**src/rtl/adc_sample_source_if.sv**
```systemverilog
// Bundles the ADC front end's SPI pins, enable and the sample stream handed to the filter chain.
// The master side is the front end that produces samples; the slave side is the ADC or consumer.
interface adc_sample_source_if;
    logic               enable_in;
    logic               miso_in;
    logic               cs_n_out;
    logic               sclk_out;
    logic signed [15:0] sample_out;
    logic               ready_out;
    logic               frame_err_out;

    modport master (
        input  enable_in,
        input  miso_in,
        output cs_n_out,
        output sclk_out,
        output sample_out,
        output ready_out,
        output frame_err_out
    );

    modport slave (
        output enable_in,
        output miso_in,
        input  cs_n_out,
        input  sclk_out,
        input  sample_out,
        input  ready_out,
        input  frame_err_out
    );
endinterface

```
**src/rtl/adc_sample_source.sv**
```systemverilog
// Periodic 16-SCLK SPI conversion of a 12-bit ADC code, mid-scale offset removed,
// delivered as a signed 16-bit sample with a one-cycle ready strobe.
module adc_sample_source #(
    parameter int CLK_DIV       = 4,
    parameter int SAMPLE_PERIOD = 2048,
    parameter int DC_OFFSET     = 2048
) (
    input  logic                 clk_in,
    input  logic                 rst_in,
    adc_sample_source_if.master  bus
);

    localparam int DATA_W = 16;
    localparam int DIV_W  = $clog2(CLK_DIV);
    localparam int CNT_W  = $clog2(SAMPLE_PERIOD);

    localparam logic [DIV_W-1:0] DIV_LAST    = DIV_W'(CLK_DIV - 1);
    localparam logic [CNT_W-1:0] PERIOD_LAST = CNT_W'(SAMPLE_PERIOD - 1);

    typedef enum logic [1:0] {
        ST_IDLE,
        ST_SETUP,
        ST_SHIFT,
        ST_DONE
    } state_t;

    // Subtraction is done one bit wider so the offset cannot wrap before truncation.
    function automatic logic signed [DATA_W-1:0] remove_offset(input logic [11:0] code);
        logic signed [DATA_W:0] wide;
        wide = $signed({5'b0, code}) - $signed((DATA_W+1)'(DC_OFFSET));
        return wide[DATA_W-1:0];
    endfunction

    state_t                    state_q,     state_d;
    logic [CNT_W-1:0]          period_q,    period_d;
    logic [DIV_W-1:0]          div_q,       div_d;
    logic [3:0]                bit_q,       bit_d;
    logic [15:0]               raw_q,       raw_d;
    logic                      miso_p0_q,   miso_p0_d;
    logic                      miso_p1_q,   miso_p1_d;
    logic                      cs_n_q,      cs_n_d;
    logic                      sclk_q,      sclk_d;
    logic signed [DATA_W-1:0]  sample_q,    sample_d;
    logic                      ready_q,     ready_d;
    logic                      frame_err_q, frame_err_d;

    always_comb begin
        state_d     = state_q;
        period_d    = period_q;
        div_d       = div_q;
        bit_d       = bit_q;
        raw_d       = raw_q;
        cs_n_d      = cs_n_q;
        sclk_d      = sclk_q;
        sample_d    = sample_q;
        ready_d     = 1'b0;
        frame_err_d = 1'b0;
        miso_p0_d   = bus.miso_in;
        miso_p1_d   = miso_p0_q;

        // The period counter free-runs except when parked in IDLE with conversions disabled.
        if ((state_q == ST_IDLE) && !bus.enable_in) begin
            period_d = '0;
        end else if (period_q == PERIOD_LAST) begin
            period_d = '0;
        end else begin
            period_d = period_q + CNT_W'(1);
        end

        case (state_q)
            ST_IDLE: begin
                cs_n_d = 1'b1;
                sclk_d = 1'b1;
                if ((period_q == '0) && bus.enable_in) begin
                    state_d = ST_SETUP;
                    cs_n_d  = 1'b0;
                    div_d   = '0;
                end
            end
            ST_SETUP: begin
                if (div_q == DIV_LAST) begin
                    state_d = ST_SHIFT;
                    sclk_d  = 1'b0;
                    div_d   = '0;
                    bit_d   = 4'd15;
                end else begin
                    div_d = div_q + DIV_W'(1);
                end
            end
            ST_SHIFT: begin
                if (div_q != DIV_LAST) begin
                    div_d = div_q + DIV_W'(1);
                end else begin
                    div_d = '0;
                    if (!sclk_q) begin
                        sclk_d = 1'b1;
                        raw_d  = {raw_q[14:0], miso_p1_q};
                    end else if (bit_q == 4'd0) begin
                        state_d = ST_DONE;
                    end else begin
                        sclk_d = 1'b0;
                        bit_d  = bit_q - 4'd1;
                    end
                end
            end
            ST_DONE: begin
                state_d     = ST_IDLE;
                cs_n_d      = 1'b1;
                sclk_d      = 1'b1;
                ready_d     = 1'b1;
                frame_err_d = |raw_q[15:12];
                sample_d    = remove_offset(raw_q[11:0]);
            end
            default: begin
                state_d = ST_IDLE;
                cs_n_d  = 1'b1;
                sclk_d  = 1'b1;
            end
        endcase
    end

    // Register stage: FSM, counters, synchronizer and all outputs.
    always_ff @(posedge clk_in) begin
        if (rst_in) begin
            state_q     <= ST_IDLE;
            period_q    <= '0;
            div_q       <= '0;
            bit_q       <= '0;
            raw_q       <= '0;
            miso_p0_q   <= 1'b0;
            miso_p1_q   <= 1'b0;
            cs_n_q      <= 1'b1;
            sclk_q      <= 1'b1;
            sample_q    <= '0;
            ready_q     <= 1'b0;
            frame_err_q <= 1'b0;
        end else begin
            state_q     <= state_d;
            period_q    <= period_d;
            div_q       <= div_d;
            bit_q       <= bit_d;
            raw_q       <= raw_d;
            miso_p0_q   <= miso_p0_d;
            miso_p1_q   <= miso_p1_d;
            cs_n_q      <= cs_n_d;
            sclk_q      <= sclk_d;
            sample_q    <= sample_d;
            ready_q     <= ready_d;
            frame_err_q <= frame_err_d;
        end
    end

    assign bus.cs_n_out      = cs_n_q;
    assign bus.sclk_out      = sclk_q;
    assign bus.sample_out    = sample_q;
    assign bus.ready_out     = ready_q;
    assign bus.frame_err_out = frame_err_q;

endmodule

```
**src/flat_wrapper.sv**
```systemverilog
// flat-port wrapper written by rule: the top's interface ports become plain ports
module adc_sample_source_flat 
#(
    parameter int CLK_DIV       = 4,
    parameter int SAMPLE_PERIOD = 2048,
    parameter int DC_OFFSET     = 2048
)
  (clk_in, rst_in, bus_enable_in, bus_miso_in, bus_cs_n_out, bus_sclk_out, bus_sample_out, bus_ready_out, bus_frame_err_out);
  adc_sample_source_if bus_i ();
  input  logic clk_in;
  input  logic rst_in;
  input wire logic [$bits(bus_i.enable_in)-1:0] bus_enable_in;
  input wire logic [$bits(bus_i.miso_in)-1:0] bus_miso_in;
  output wire logic [$bits(bus_i.cs_n_out)-1:0] bus_cs_n_out;
  output wire logic [$bits(bus_i.sclk_out)-1:0] bus_sclk_out;
  output wire logic [$bits(bus_i.sample_out)-1:0] bus_sample_out;
  output wire logic [$bits(bus_i.ready_out)-1:0] bus_ready_out;
  output wire logic [$bits(bus_i.frame_err_out)-1:0] bus_frame_err_out;
  assign bus_i.enable_in = bus_enable_in;
  assign bus_i.miso_in = bus_miso_in;
  assign bus_cs_n_out = bus_i.cs_n_out;
  assign bus_sclk_out = bus_i.sclk_out;
  assign bus_sample_out = bus_i.sample_out;
  assign bus_ready_out = bus_i.ready_out;
  assign bus_frame_err_out = bus_i.frame_err_out;
  adc_sample_source #(.CLK_DIV(CLK_DIV), .SAMPLE_PERIOD(SAMPLE_PERIOD), .DC_OFFSET(DC_OFFSET)) u_core (.clk_in(clk_in), .rst_in(rst_in), .bus(bus_i));
endmodule
```
**config.mk**
```make
export PLATFORM = asap7
export DESIGN_NAME = adc_sample_source_flat
export DESIGN_NICKNAME = d
export VERILOG_FILES = /design/src/rtl/adc_sample_source_if.sv /design/src/rtl/adc_sample_source.sv /design/src/flat_wrapper.sv
export SDC_FILE = /design/constraint.sdc
export NUM_CORES = 1
export LEC_CHECK = 0
export BUFFER_PORTS_ARGS = -buffer_cell BUFx2_ASAP7_75t_R
export CORE_AREA = 1 1 8.8 9.7
export CORNER = BC
export DETAILED_ROUTE_END_ITERATION = 8
export DIE_AREA = 0 0 9.8 10.7
export PLACE_DENSITY = 0.83
export SYNTH_ARGS = -nofsm -noshare
export SYNTH_HDL_FRONTEND = slang
export SYNTH_SLANG_ARGS = --single-unit
export TNS_END_PERCENT = 5
```
**constraint.sdc**
```tcl
# times in ps, capacitances in fF
create_clock -name clk_in -period 310 [get_ports clk_in]
set_input_delay 77.5 -clock clk_in [delete_from_list [all_inputs] [get_ports clk_in]]
set_output_delay 77.5 -clock clk_in [all_outputs]
set_load 5 [all_outputs]
```
* After elaboration in Yosys (flattened, before gate mapping)
Cells that the tools add are included.
Storage, ports and cells: output and inout port bits 20, logic and storage cells 72, register bits 57
Operators by class: add/sub/neg operators 4, reduce and logical (&&, ||, !) cells 18, eq/ne operators 12, mux-type cells 23, bitwise logic cells 3
Operator list (number):
- 2-to-1 mux 2 bit | 8
- 2-to-1 mux 4 bit | 4
- subtractor 12 x 12 -> 13 bit (second input constant) | 1
- adder 11 x 1 -> 11 bit (second input constant) | 1
- == test 11 bit (second input constant) | 1
- zero test 11 bit | 1
- AND reduction 5 bit | 2
- inequality test 2 bit (second input constant) | 4
- one-hot mux 2 bit (4 select lines) | 1
- one-hot mux 4 bit (2 select lines) | 1
- == test 2 bit (second input constant) | 3
- 2-to-1 mux 1 bit | 6
- inequality test 2 x 1 -> 1 bit (second input constant) | 3
- one-hot mux 2 bit (3 select lines) | 1
- zero test 4 bit | 1
- AND reduction 2 bit | 2
- nonzero test 2 bit | 2
- OR reduction 2 bit | 2
- OR reduction 4 bit | 1
- subtractor 4 x 1 -> 4 bit (second input constant) | 1
- inverter 1 bit | 3
- one-hot mux 1 bit (3 select lines) | 1
- AND reduction 3 bit | 1
- nonzero test 3 bit | 1
- other kinds (7) | 8

* Logic depth before layout (Yosys ltp)
Gate-level depths: netlist of the first run.
depth in word-level cells 5, mapped depth 6, mapped depth without buffers 4

* Least setup slack after synthesis of the first run
No wires, ideal clock.
path type input-to-reg, start point input rst_in, end point register u_core.period_q[4], path slack 107.9 ps, arrival time 186.8 ps, data required time 294.8 ps, stages on the path 5, cells stage by stage BUFx2 -> INVx1 -> OA21x2 -> OA21x2 -> AND3x2
Between the ends: longest elaborated chain between the ends 1
RTL lines:
- from (decl) | line flat_wrapper.sv:11 | input logic rst_in;
- OR reduction 3 bit (no source line)
- to (signal assigned) | line adc_sample_source.sv:139 | period_q <= period_d;
- to (decl) | line adc_sample_source.sv:35 | logic [CNT_W-1:0] period_q, period_d;
No other way between the ends. A chain may end at the register's enable or synchronous reset.

* Worst setup path after layout of the first run
start point register u_core.state_q[0], end point register u_core.raw_q[14]
Between the ends: longest elaborated chain between the ends 2
RTL lines:
- from (decl) | line adc_sample_source.sv:34 | state_t state_q, state_d;
- from (signal assigned) | line adc_sample_source.sv:138 | state_q <= state_d;
- == test 2 bit | line adc_sample_source.sv:70 | case (state_q)
- AND reduction 3 bit (no source line)
- to (signal assigned) | line adc_sample_source.sv:142 | raw_q <= raw_d;
- to (decl) | line adc_sample_source.sv:38 | logic [15:0] raw_q, raw_d;
No other way between the ends.

==> impl_metrics.ini, run 1 <==
[grt]
grt_max_degree = 37
overflow = 0
grt_pass1_wl_um = 836
grt_pass1_vias = 2002
grt.total_usage_pct = 6.06

[sta]
tightest_slew_ps = 102
hold_viol = 0
period_needed_ps = 218
finClkSkew_ps = 4.20
slew_violations = 0
timing.final.crit_share_pct = 70.3
relSlewSlack_pct = 68.2
setup_viol = 0
maxClockFrequency_mhz = 4590
grt_setup_unrepaired = false
fin_setup_tns_ps = 0

[yosys]
yosysWarnings = 1
synth_comb_area_leader = simple AND/OR/NAND/NOR gates
synth-compound-area-share_pct = 16.5
syn_avg_cell_area_sq_um = 0.132
synth_seq_cells = 53
synthSimpleGateAreaFrac_pct = 26.1
synthAdderAreaFrac_pct = 0
synth_cell_types = 31
synthArstFlopShare_pct = 0
ys_top_cells_by_area = DFFHQNx1, OA211x2, NAND2x1
yosys-top-cells-count = DFFHQNx1, INVx1, NAND2x1
seq_area_frac_synth_pct = 46.5
syn_nets = 255
synth_top_area_share_pct = 46.5
synth_area_sq_um = 33.2
synth_xor_area_share_pct = 1.45
synth_area_leader_cell = DFFHQNx1
synthFlopType = DFFHQNx1
syn_inst = 251
yosysMostFrequentCell = DFFHQNx1

[setup_path]
path_class = reg -> reg
cp.arrival_ps = 252
cp_max_fo = 32
start_kind = flop
cp_slowest_cell = OR4x2
endpoint_kind = flop
max_stage_delay_ps = 72
path_delay_family = simple AND/OR/NAND/NOR gates
critPathRequiredTime_ps = 344
path_cells = INVx1, OR4x2, NAND2x1, OA211x2
cp_num_buf_inv = 1

[route]
via_per_inst = 6.31
drtPass1Iterations = 4
ant_nets = 0
wl_m4_um = 32
drc = 0
wl_m3_um = 244
vias = 2070
wl_per_cell_um = 1.48
wirelength_um = 486
drtIter0Drc = 70
wl_m2_um = 196

[floorplan]
ios = 24
die_y_um = 10.7
die_area_sq_um = 105
die_x_um = 9.80
initial_core_util_pct = 51.4
coreArea_sq_um = 64.6
fp-row-count = 31

[clocking]
clk_pin_slew_ps = 35
clock_path_buffers = 2
postCtsSetupRepairBufs = 0
htree_num_levels = 2
clkSinkCount = 53
cts_hold_buffers = 0
cts_resized = 0
clk_latency_ps = 42
numCtsBuffers = 5
ctsRootBufferMaster = BUFx2
cts_tree = built

[hold_path]
min_path_type = reg -> reg

[final_layout]
utilization_pct = 55.6
nets = 269
area_growth_pct = 8.16
antennaDiodeCount = 0
drive_gt1_share_pct = 33.5

[place]
io_buffers = 23
gp_congestion = 0.511
dp_hpwl_um = 341

[pwr]
ir_drop_mv = 3.32
cellPowerDensity_nw_per_um2 = 11300
p_leak_nw = 22.9

[outcome]
outcome = finished, final reports clean

[flow_run]
drv_cap = 0
[power breakdown]
part	internal [mW]	switching, mW	total (mW)
combinational	0.0115	0.0137	0.0252
sequential	0.261	0.00461	0.265
clock	0.0313	0.0847	0.116
[metrics by stage]
stage	hold WS [ps]	instances	instance area (sq um)	power [mW]	setup slack (ps)
after global placement	33.3	320	35.3	0.300	103
after global routing	37.1	328	35.9	0.415	85.9
final	35.5	328	35.9	0.406	92.1
after detailed placement	33.8	320	35.3	0.300	99.2
after floorplan	32.7	251	33.2	0.298	108
after CTS	35.8	328	35.9	0.408	98.0
[state kept, by name, indices dropped and copies added (netlist names), 2 cells and up]
signal / count
u_core.bit_q: 4
u_core.state_q: 2
u_core.bus.sample_out: 12
u_core.raw_q: 16
u_core.period_q: 11
u_core.div_q: 2
[cells in the final DEF, fill, tap and decap left out, types with 2 or more instances in the layout]
cell,count
AO32x1,3
NOR2x1,4
NAND2x1,38
AND2x4,2
AO21x1,3
OR2x2,4
DFFHQNx1,53
AND3x1,11
OAI21x1,4
AND2x2,7
OR4x1,4
OA21x2,2
AO221x1,2
OR3x1,6
BUFx2,29
AOI21x1,2
OA211x2,30
OR2x4,2
INVx1,38
AND4x1,6
XOR2x2,3
AND3x2,4
[logic make-up (layout without fill, tap and decap cells)]
| kind of cell | count (synthesis) | in the layout |
|---|---|---|
| AOI/OAI and AO/OA | 47 | 47 |
| xor gates and xnor gates | 3 | 3 |
| buffers and inverters | 55 | 70 |
| DFF | 53 | 53 |
| and+or+nand+nor | 93 | 93 |
[path summary, 6_finish.rpt]
check                                 startpoint                            end  slack, ps  cells after the start
setup / recovery  u_core.state_q[0]$_SDFFE_PP0P_  u_core.raw_q[14]$_SDFFE_PP0P_         92                      4
hold / removal       u_core.miso_p0_q$_SDFF_PP0_    u_core.miso_p1_q$_SDFF_PP0_         35                      1
setup reg to reg  u_core.state_q[0]$_SDFFE_PP0P_  u_core.raw_q[14]$_SDFFE_PP0P_         92                      4
hold reg to reg      u_core.miso_p0_q$_SDFF_PP0_    u_core.miso_p1_q$_SDFF_PP0_         35                      1
[per-layer routing]
layer / part of all wire [%] / vias up / GRT usage [%]
M7: 0 / - / 0
M3: 50 / 91 / 12.4
M2: 40 / 1099 / 13.0
M5: 2.7 / 0 / 2.14
M4: 6.6 / 15 / 1.88
M1: - / 865 / -
M6: 0 / 0 / 0
[cell type report]
| class | count | area [sq um] |
|---|---|---|
| Inverter | 38 | 1.66 |
| Multi-Input combinational cell | 143 | 14.6 |
| Clock inverter | 2 | 0.175 |
| Tap cell | 62 | 1.81 |
| Fill cell | 343 | 28.7 |
| Timing Repair Buffer | 24 | 1.76 |
| Clock buffer | 6 | 0.437 |
| Sequential cell | 53 | 15.5 |
[worst reg2reg max path, delay by kind of cell (launching register included)]
family | cells | stage delay [ps]
and+or+nand+nor | 2 | 100
DFF | 1 | 62
buffers and inverters | 1 | 26
AOI/OAI and AO/OA | 1 | 22
No activity file was read; power rests on OpenSTA's default activity.
==> run 2: changes to the inputs <==
clock period = 215 ps   (was 310 ps; I/O delays follow)
==> impl_metrics.ini, run 2 (synthesized netlist as in run 1, its figures left out) <==
[outcome]
outcome = finished, final reports clean

[clocking]
postCtsSetupRepairBufs = 0
cts_resized = 0
htree_num_levels = 2
ctsRootBufferMaster = BUFx2
cts_tree = built
clkSinkCount = 53
numCtsBuffers = 5
clk_pin_slew_ps = 37
clock_path_buffers = 2
cts_hold_buffers = 0
clk_latency_ps = 45

[place]
gp_congestion = 0.510
io_buffers = 23
place_inst = 325
dp_hpwl_um = 327

[setup_path]
cp_num_buf_inv = 1
path_class = reg -> reg
cp_max_fo = 32
cp_slowest_cell = DFFHQNx1
r2r_cells = 5
timing.rr.start = u_core.div_q[0]$_SDFFE_PP0P_
cp.arrival_ps = 223
start_kind = flop
crit_start = u_core.div_q[0]$_SDFFE_PP0P_
reg2reg_to = u_core.raw_q[5]$_SDFFE_PP0P_
ff2ff_setup_slack_ps = 28
critPathRequiredTime_ps = 251
path_cells = OR2x2, OR4x2, BUFx6f, NAND2x1, OA211x2
crit_end = u_core.raw_q[5]$_SDFFE_PP0P_
crit_cells = 5
max_stage_delay_ps = 54
endpoint_kind = flop
path_delay_family = simple AND/OR/NAND/NOR gates

[route]
drtIter0Drc = 41
via_per_inst = 6.10
ant_nets = 0
vias = 2030
drtPass1Iterations = 2
wl_m2_um = 198
drc = 0
wirelength_um = 463
wl_m4_um = 26
wl_per_cell_um = 1.39
wl_m3_um = 226

[flow_run]
drv_cap = 0

[pwr]
ir_drop_mv = 5.34
switchingPower_mw = 0.160
clkPwrFrac_pct = 41.2
pwr-share-comb_pct = 5.8
cell_internal_pwr_mw = 0.558
p_total_mw = 0.718
p_leak_nw = 24.7
cellPowerDensity_nw_per_um2 = 19200
p_seq_share_pct = 53.0
p_sw_share_pct = 22.2

[sta]
hold_viol = 0
maxClockFrequency_mhz = 5340
relSlewSlack_pct = 80.9
finClkSkew_ps = 5.57
timing.final.crit_share_pct = 87.1
slew_violations = 0
fin_setup_tns_ps = 0
period_needed_ps = 187
tightest_slew_ps = 61.0
setup_viol = 0
grt_setup_unrepaired = false

[floorplan]
die_area_sq_um = 105
fp-row-count = 31
coreArea_sq_um = 64.6
die_y_um = 10.7
initial_core_util_pct = 51.4
die_x_um = 9.80
ios = 24

[grt]
grt.total_usage_pct = 5.80
grt_pass1_vias = 1904
grt_max_degree = 37
overflow = 0
grt_pass1_wl_um = 806

[final_layout]
drive_gt1_share_pct = 34.7
nets = 274
largest_register_ffs = 16
final_common_cell = DFFHQNx1
most-common-layout-cells = DFFHQNx1, INVx1, NAND2x1
antennaDiodeCount = 0
area_growth_pct = 12.8
largest-register = u_core.raw_q
final_cells = 333

[hold_path]
min_path_type = in -> reg
min_path_cells = 2
[run 2: area by class of cell]
class                   count  area (sq um)
clock buffers               7          1.24
clock inverters             1         0.350
fillers                   330          27.2
inverters                  38          1.66
multi-input cells         143          14.6
flip-flops and latches     53          15.5
well taps                  62          1.81
repair buffers             29          2.32
[run 2: how the worst min path moves through the flow]
| stage | start | end | slack (ps) |
|---|---|---|---|
| 2_1_floorplan | u_core.miso_p0_q$_SDFF_PP0_ | u_core.miso_p1_q$_SDFF_PP0_ | 33 |
| 3_3_place_gp | u_core.miso_p0_q$_SDFF_PP0_ | u_core.miso_p1_q$_SDFF_PP0_ | 33 |
| 3_5_place_dp | u_core.miso_p0_q$_SDFF_PP0_ | u_core.miso_p1_q$_SDFF_PP0_ | 33 |
| 4_1_cts | bus_miso_in | u_core.miso_p0_q$_SDFF_PP0_ | 17 |
| 5_1_grt | bus_miso_in | u_core.miso_p0_q$_SDFF_PP0_ | 15 |
| 6_report | bus_miso_in | u_core.miso_p0_q$_SDFF_PP0_ | 18 |
[run 2: stage by stage]
stage                     hold WS [ps]  utilization (%)  setup WS (ps)  area, sq um
after CTS                         17.0             58.0           30.4         37.5
after global routing              15.2             58.0           22.0         37.5
after global placement            33.3             55.5           31.8         35.9
final                             17.8             58.0           27.8         37.5
after floorplan                   32.7                -           33.9         33.2
after detailed placement          33.2             55.5           30.9         35.9
[run 2: power groups by stage]
stage               Sequential, mW  Clock [mW]  Combinational (mW)
floorplan                    0.395           0              0.0357
detailed placement           0.395           0              0.0416
CTS                          0.381       0.299              0.0418
global placement             0.395           0              0.0414
global route                 0.381       0.306              0.0437
finish                       0.381       0.296              0.0418
[run 2: per-layer routing]
| layer | part of all wire (%) | global-route usage [%] | vias up |
|---|---|---|---|
| M5 | 2.4 | 1.98 | 0 |
| M6 | 0 | 0 | 0 |
| M7 | 0 | 0 | - |
| M1 | - | - | 875 |
| M4 | 5.6 | 2.15 | 11 |
| M2 | 43 | 12.8 | 1077 |
| M3 | 49 | 11.4 | 67 |
[run 2: worst reg2reg max path, stage delays in order (launching register included)]
cell	delay [ps]
DFFHQNx1	54
OR2x2	29
OR4x2	34
BUFx6f	23
NAND2x1	19
OA211x2	20
==> run 3: changes to the inputs <==
clock period = 220 ps   (was 215 ps; I/O delays follow)
==> impl_metrics.ini, run 3 (synthesized netlist as in run 1, its figures left out) <==
[grt]
grt_pass1_wl_um = 791
grt.total_usage_pct = 5.69
grt_max_degree = 37
overflow = 0
grt_pass1_vias = 1886

[final_layout]
antennaDiodeCount = 0
largest_register_ffs = 16
drive_gt1_share_pct = 34.4
fin_area_sq_um = 36.5
final_common_cell = DFFHQNx1
nets = 273
largest-register = u_core.raw_q
most-common-layout-cells = DFFHQNx1, INVx1, NAND2x1
area_growth_pct = 9.83
nFillCells = 342

[hold_path]
min_path_type = in -> reg
min_path_cells = 2

[route]
wirelength_um = 460
ant_nets = 0
vias = 2045
drc = 0
drtIter0Drc = 50
via_per_inst = 6.16
wl_per_cell_um = 1.39
drtPass1Iterations = 4

[setup_path]
critPathRequiredTime_ps = 255
endpoint_kind = flop
r2r_cells = 5
cp.arrival_ps = 224
start_kind = flop
path_class = reg -> reg
cp_max_fo = 32

[outcome]
outcome = finished, final reports clean

[floorplan]
fp-row-count = 31
coreArea_sq_um = 64.6
die_area_sq_um = 105
die_y_um = 10.7
initial_core_util_pct = 51.4
ios = 24
die_x_um = 9.80

[sta]
relSlewSlack_pct = 81.5
grt_setup_unrepaired = false
slew_violations = 0
timing.final.crit_share_pct = 85.6
finClkSkew_ps = 4.30
maxClockFrequency_mhz = 5310
tightest_slew_ps = 59.1
fin_setup_tns_ps = 0
timing.hold.ws_ps = 19.3
period_needed_ps = 188
hold_viol = 0
setup_viol = 0

[clocking]
postCtsSetupRepairBufs = 0
ctsRootBufferMaster = BUFx2
cts_tree = built
cts_hold_buffers = 0
clkSinkCount = 53
numCtsBuffers = 5
clock_path_buffers = 2
htree_num_levels = 2
clk_pin_slew_ps = 36
clk_latency_ps = 44
cts_resized = 0

[pwr]
ir_drop_mv = 3.96
p_sw_share_pct = 25.5
pwr-share-comb_pct = 6.6
switchingPower_mw = 0.150
p_leak_nw = 23.8
cell_internal_pwr_mw = 0.437
p_seq_share_pct = 63.6
cellPowerDensity_nw_per_um2 = 16100
clkPwrFrac_pct = 29.9

[place]
dp_hpwl_um = 326
gp_congestion = 0.502
io_buffers = 23
placed_area_sq_um = 35.8

[flow_run]
drv_cap = 0
## run 3: cell count changes in the layout (fill, tap and decap cells not counted)
| cell | change |
|---|---|
| BUFx24 | -2 |
| INVx6 | +1 |
| BUFx3 | -1 |
| CKINVDCx6p67 | -1 |
| BUFx4f | +1 |
| INVx5 | +1 |
## run 3: stage by stage
stage	cells	setup WS [ps]	util [%]	total power [mW]
floorplan	251	38.9	-	0.421
global route	332	23.8	56.5	0.601
global placement	324	35.8	55.4	0.425
detailed placement	324	34.1	55.4	0.425
CTS	332	33.3	56.5	0.591
finish	332	31.7	56.5	0.587
## run 3: path summary, 6_finish.rpt
kind	endpoint	slack [ps]	from
setup / recovery	u_core.raw_q[4]$_SDFFE_PP0P_	32	u_core.div_q[0]$_SDFFE_PP0P_
setup reg to reg	u_core.raw_q[4]$_SDFFE_PP0P_	32	u_core.div_q[0]$_SDFFE_PP0P_
hold / removal	u_core.miso_p0_q$_SDFF_PP0_	19	bus_miso_in
hold reg to reg	u_core.miso_p1_q$_SDFF_PP0_	36	u_core.miso_p0_q$_SDFF_PP0_
## run 3: area by class of cell
type	instances	area, sq um	area share, %
Tap cell	62	1.81	4.95
Multi-Input combinational cell	143	14.6	40.1
Timing Repair Buffer	28	2.23	6.11
Clock buffer	6	0.481	1.32
Sequential cell	53	15.5	42.3
Clock inverter	2	0.219	0.599
Inverter	38	1.66	4.55
## run 3: power by group through the flow
stage,registers (mW),logic [mW],clock network (mW)
2_1_floorplan,0.386,0.0349,0
6_report,0.373,0.0385,0.175
3_5_place_dp,0.387,0.0385,0
3_3_place_gp,0.387,0.0382,0
5_1_grt,0.374,0.0403,0.188
4_1_cts,0.373,0.0386,0.179
## run 3: worst max-delay path, cell delays in order (launching register included)
cell and delay [ps]:
DFFHQNx1 55, OR2x2 29, OR4x2 34, BUFx6f 23
NAND2x1 12, OA211x2 20
## run 3: metal layers
metal	GRT usage (%)	wire, um
M2	12.8	198
M3	11.0	221
M4	1.84	27
M5	2.10	13
M6	0	0
M7	0	0
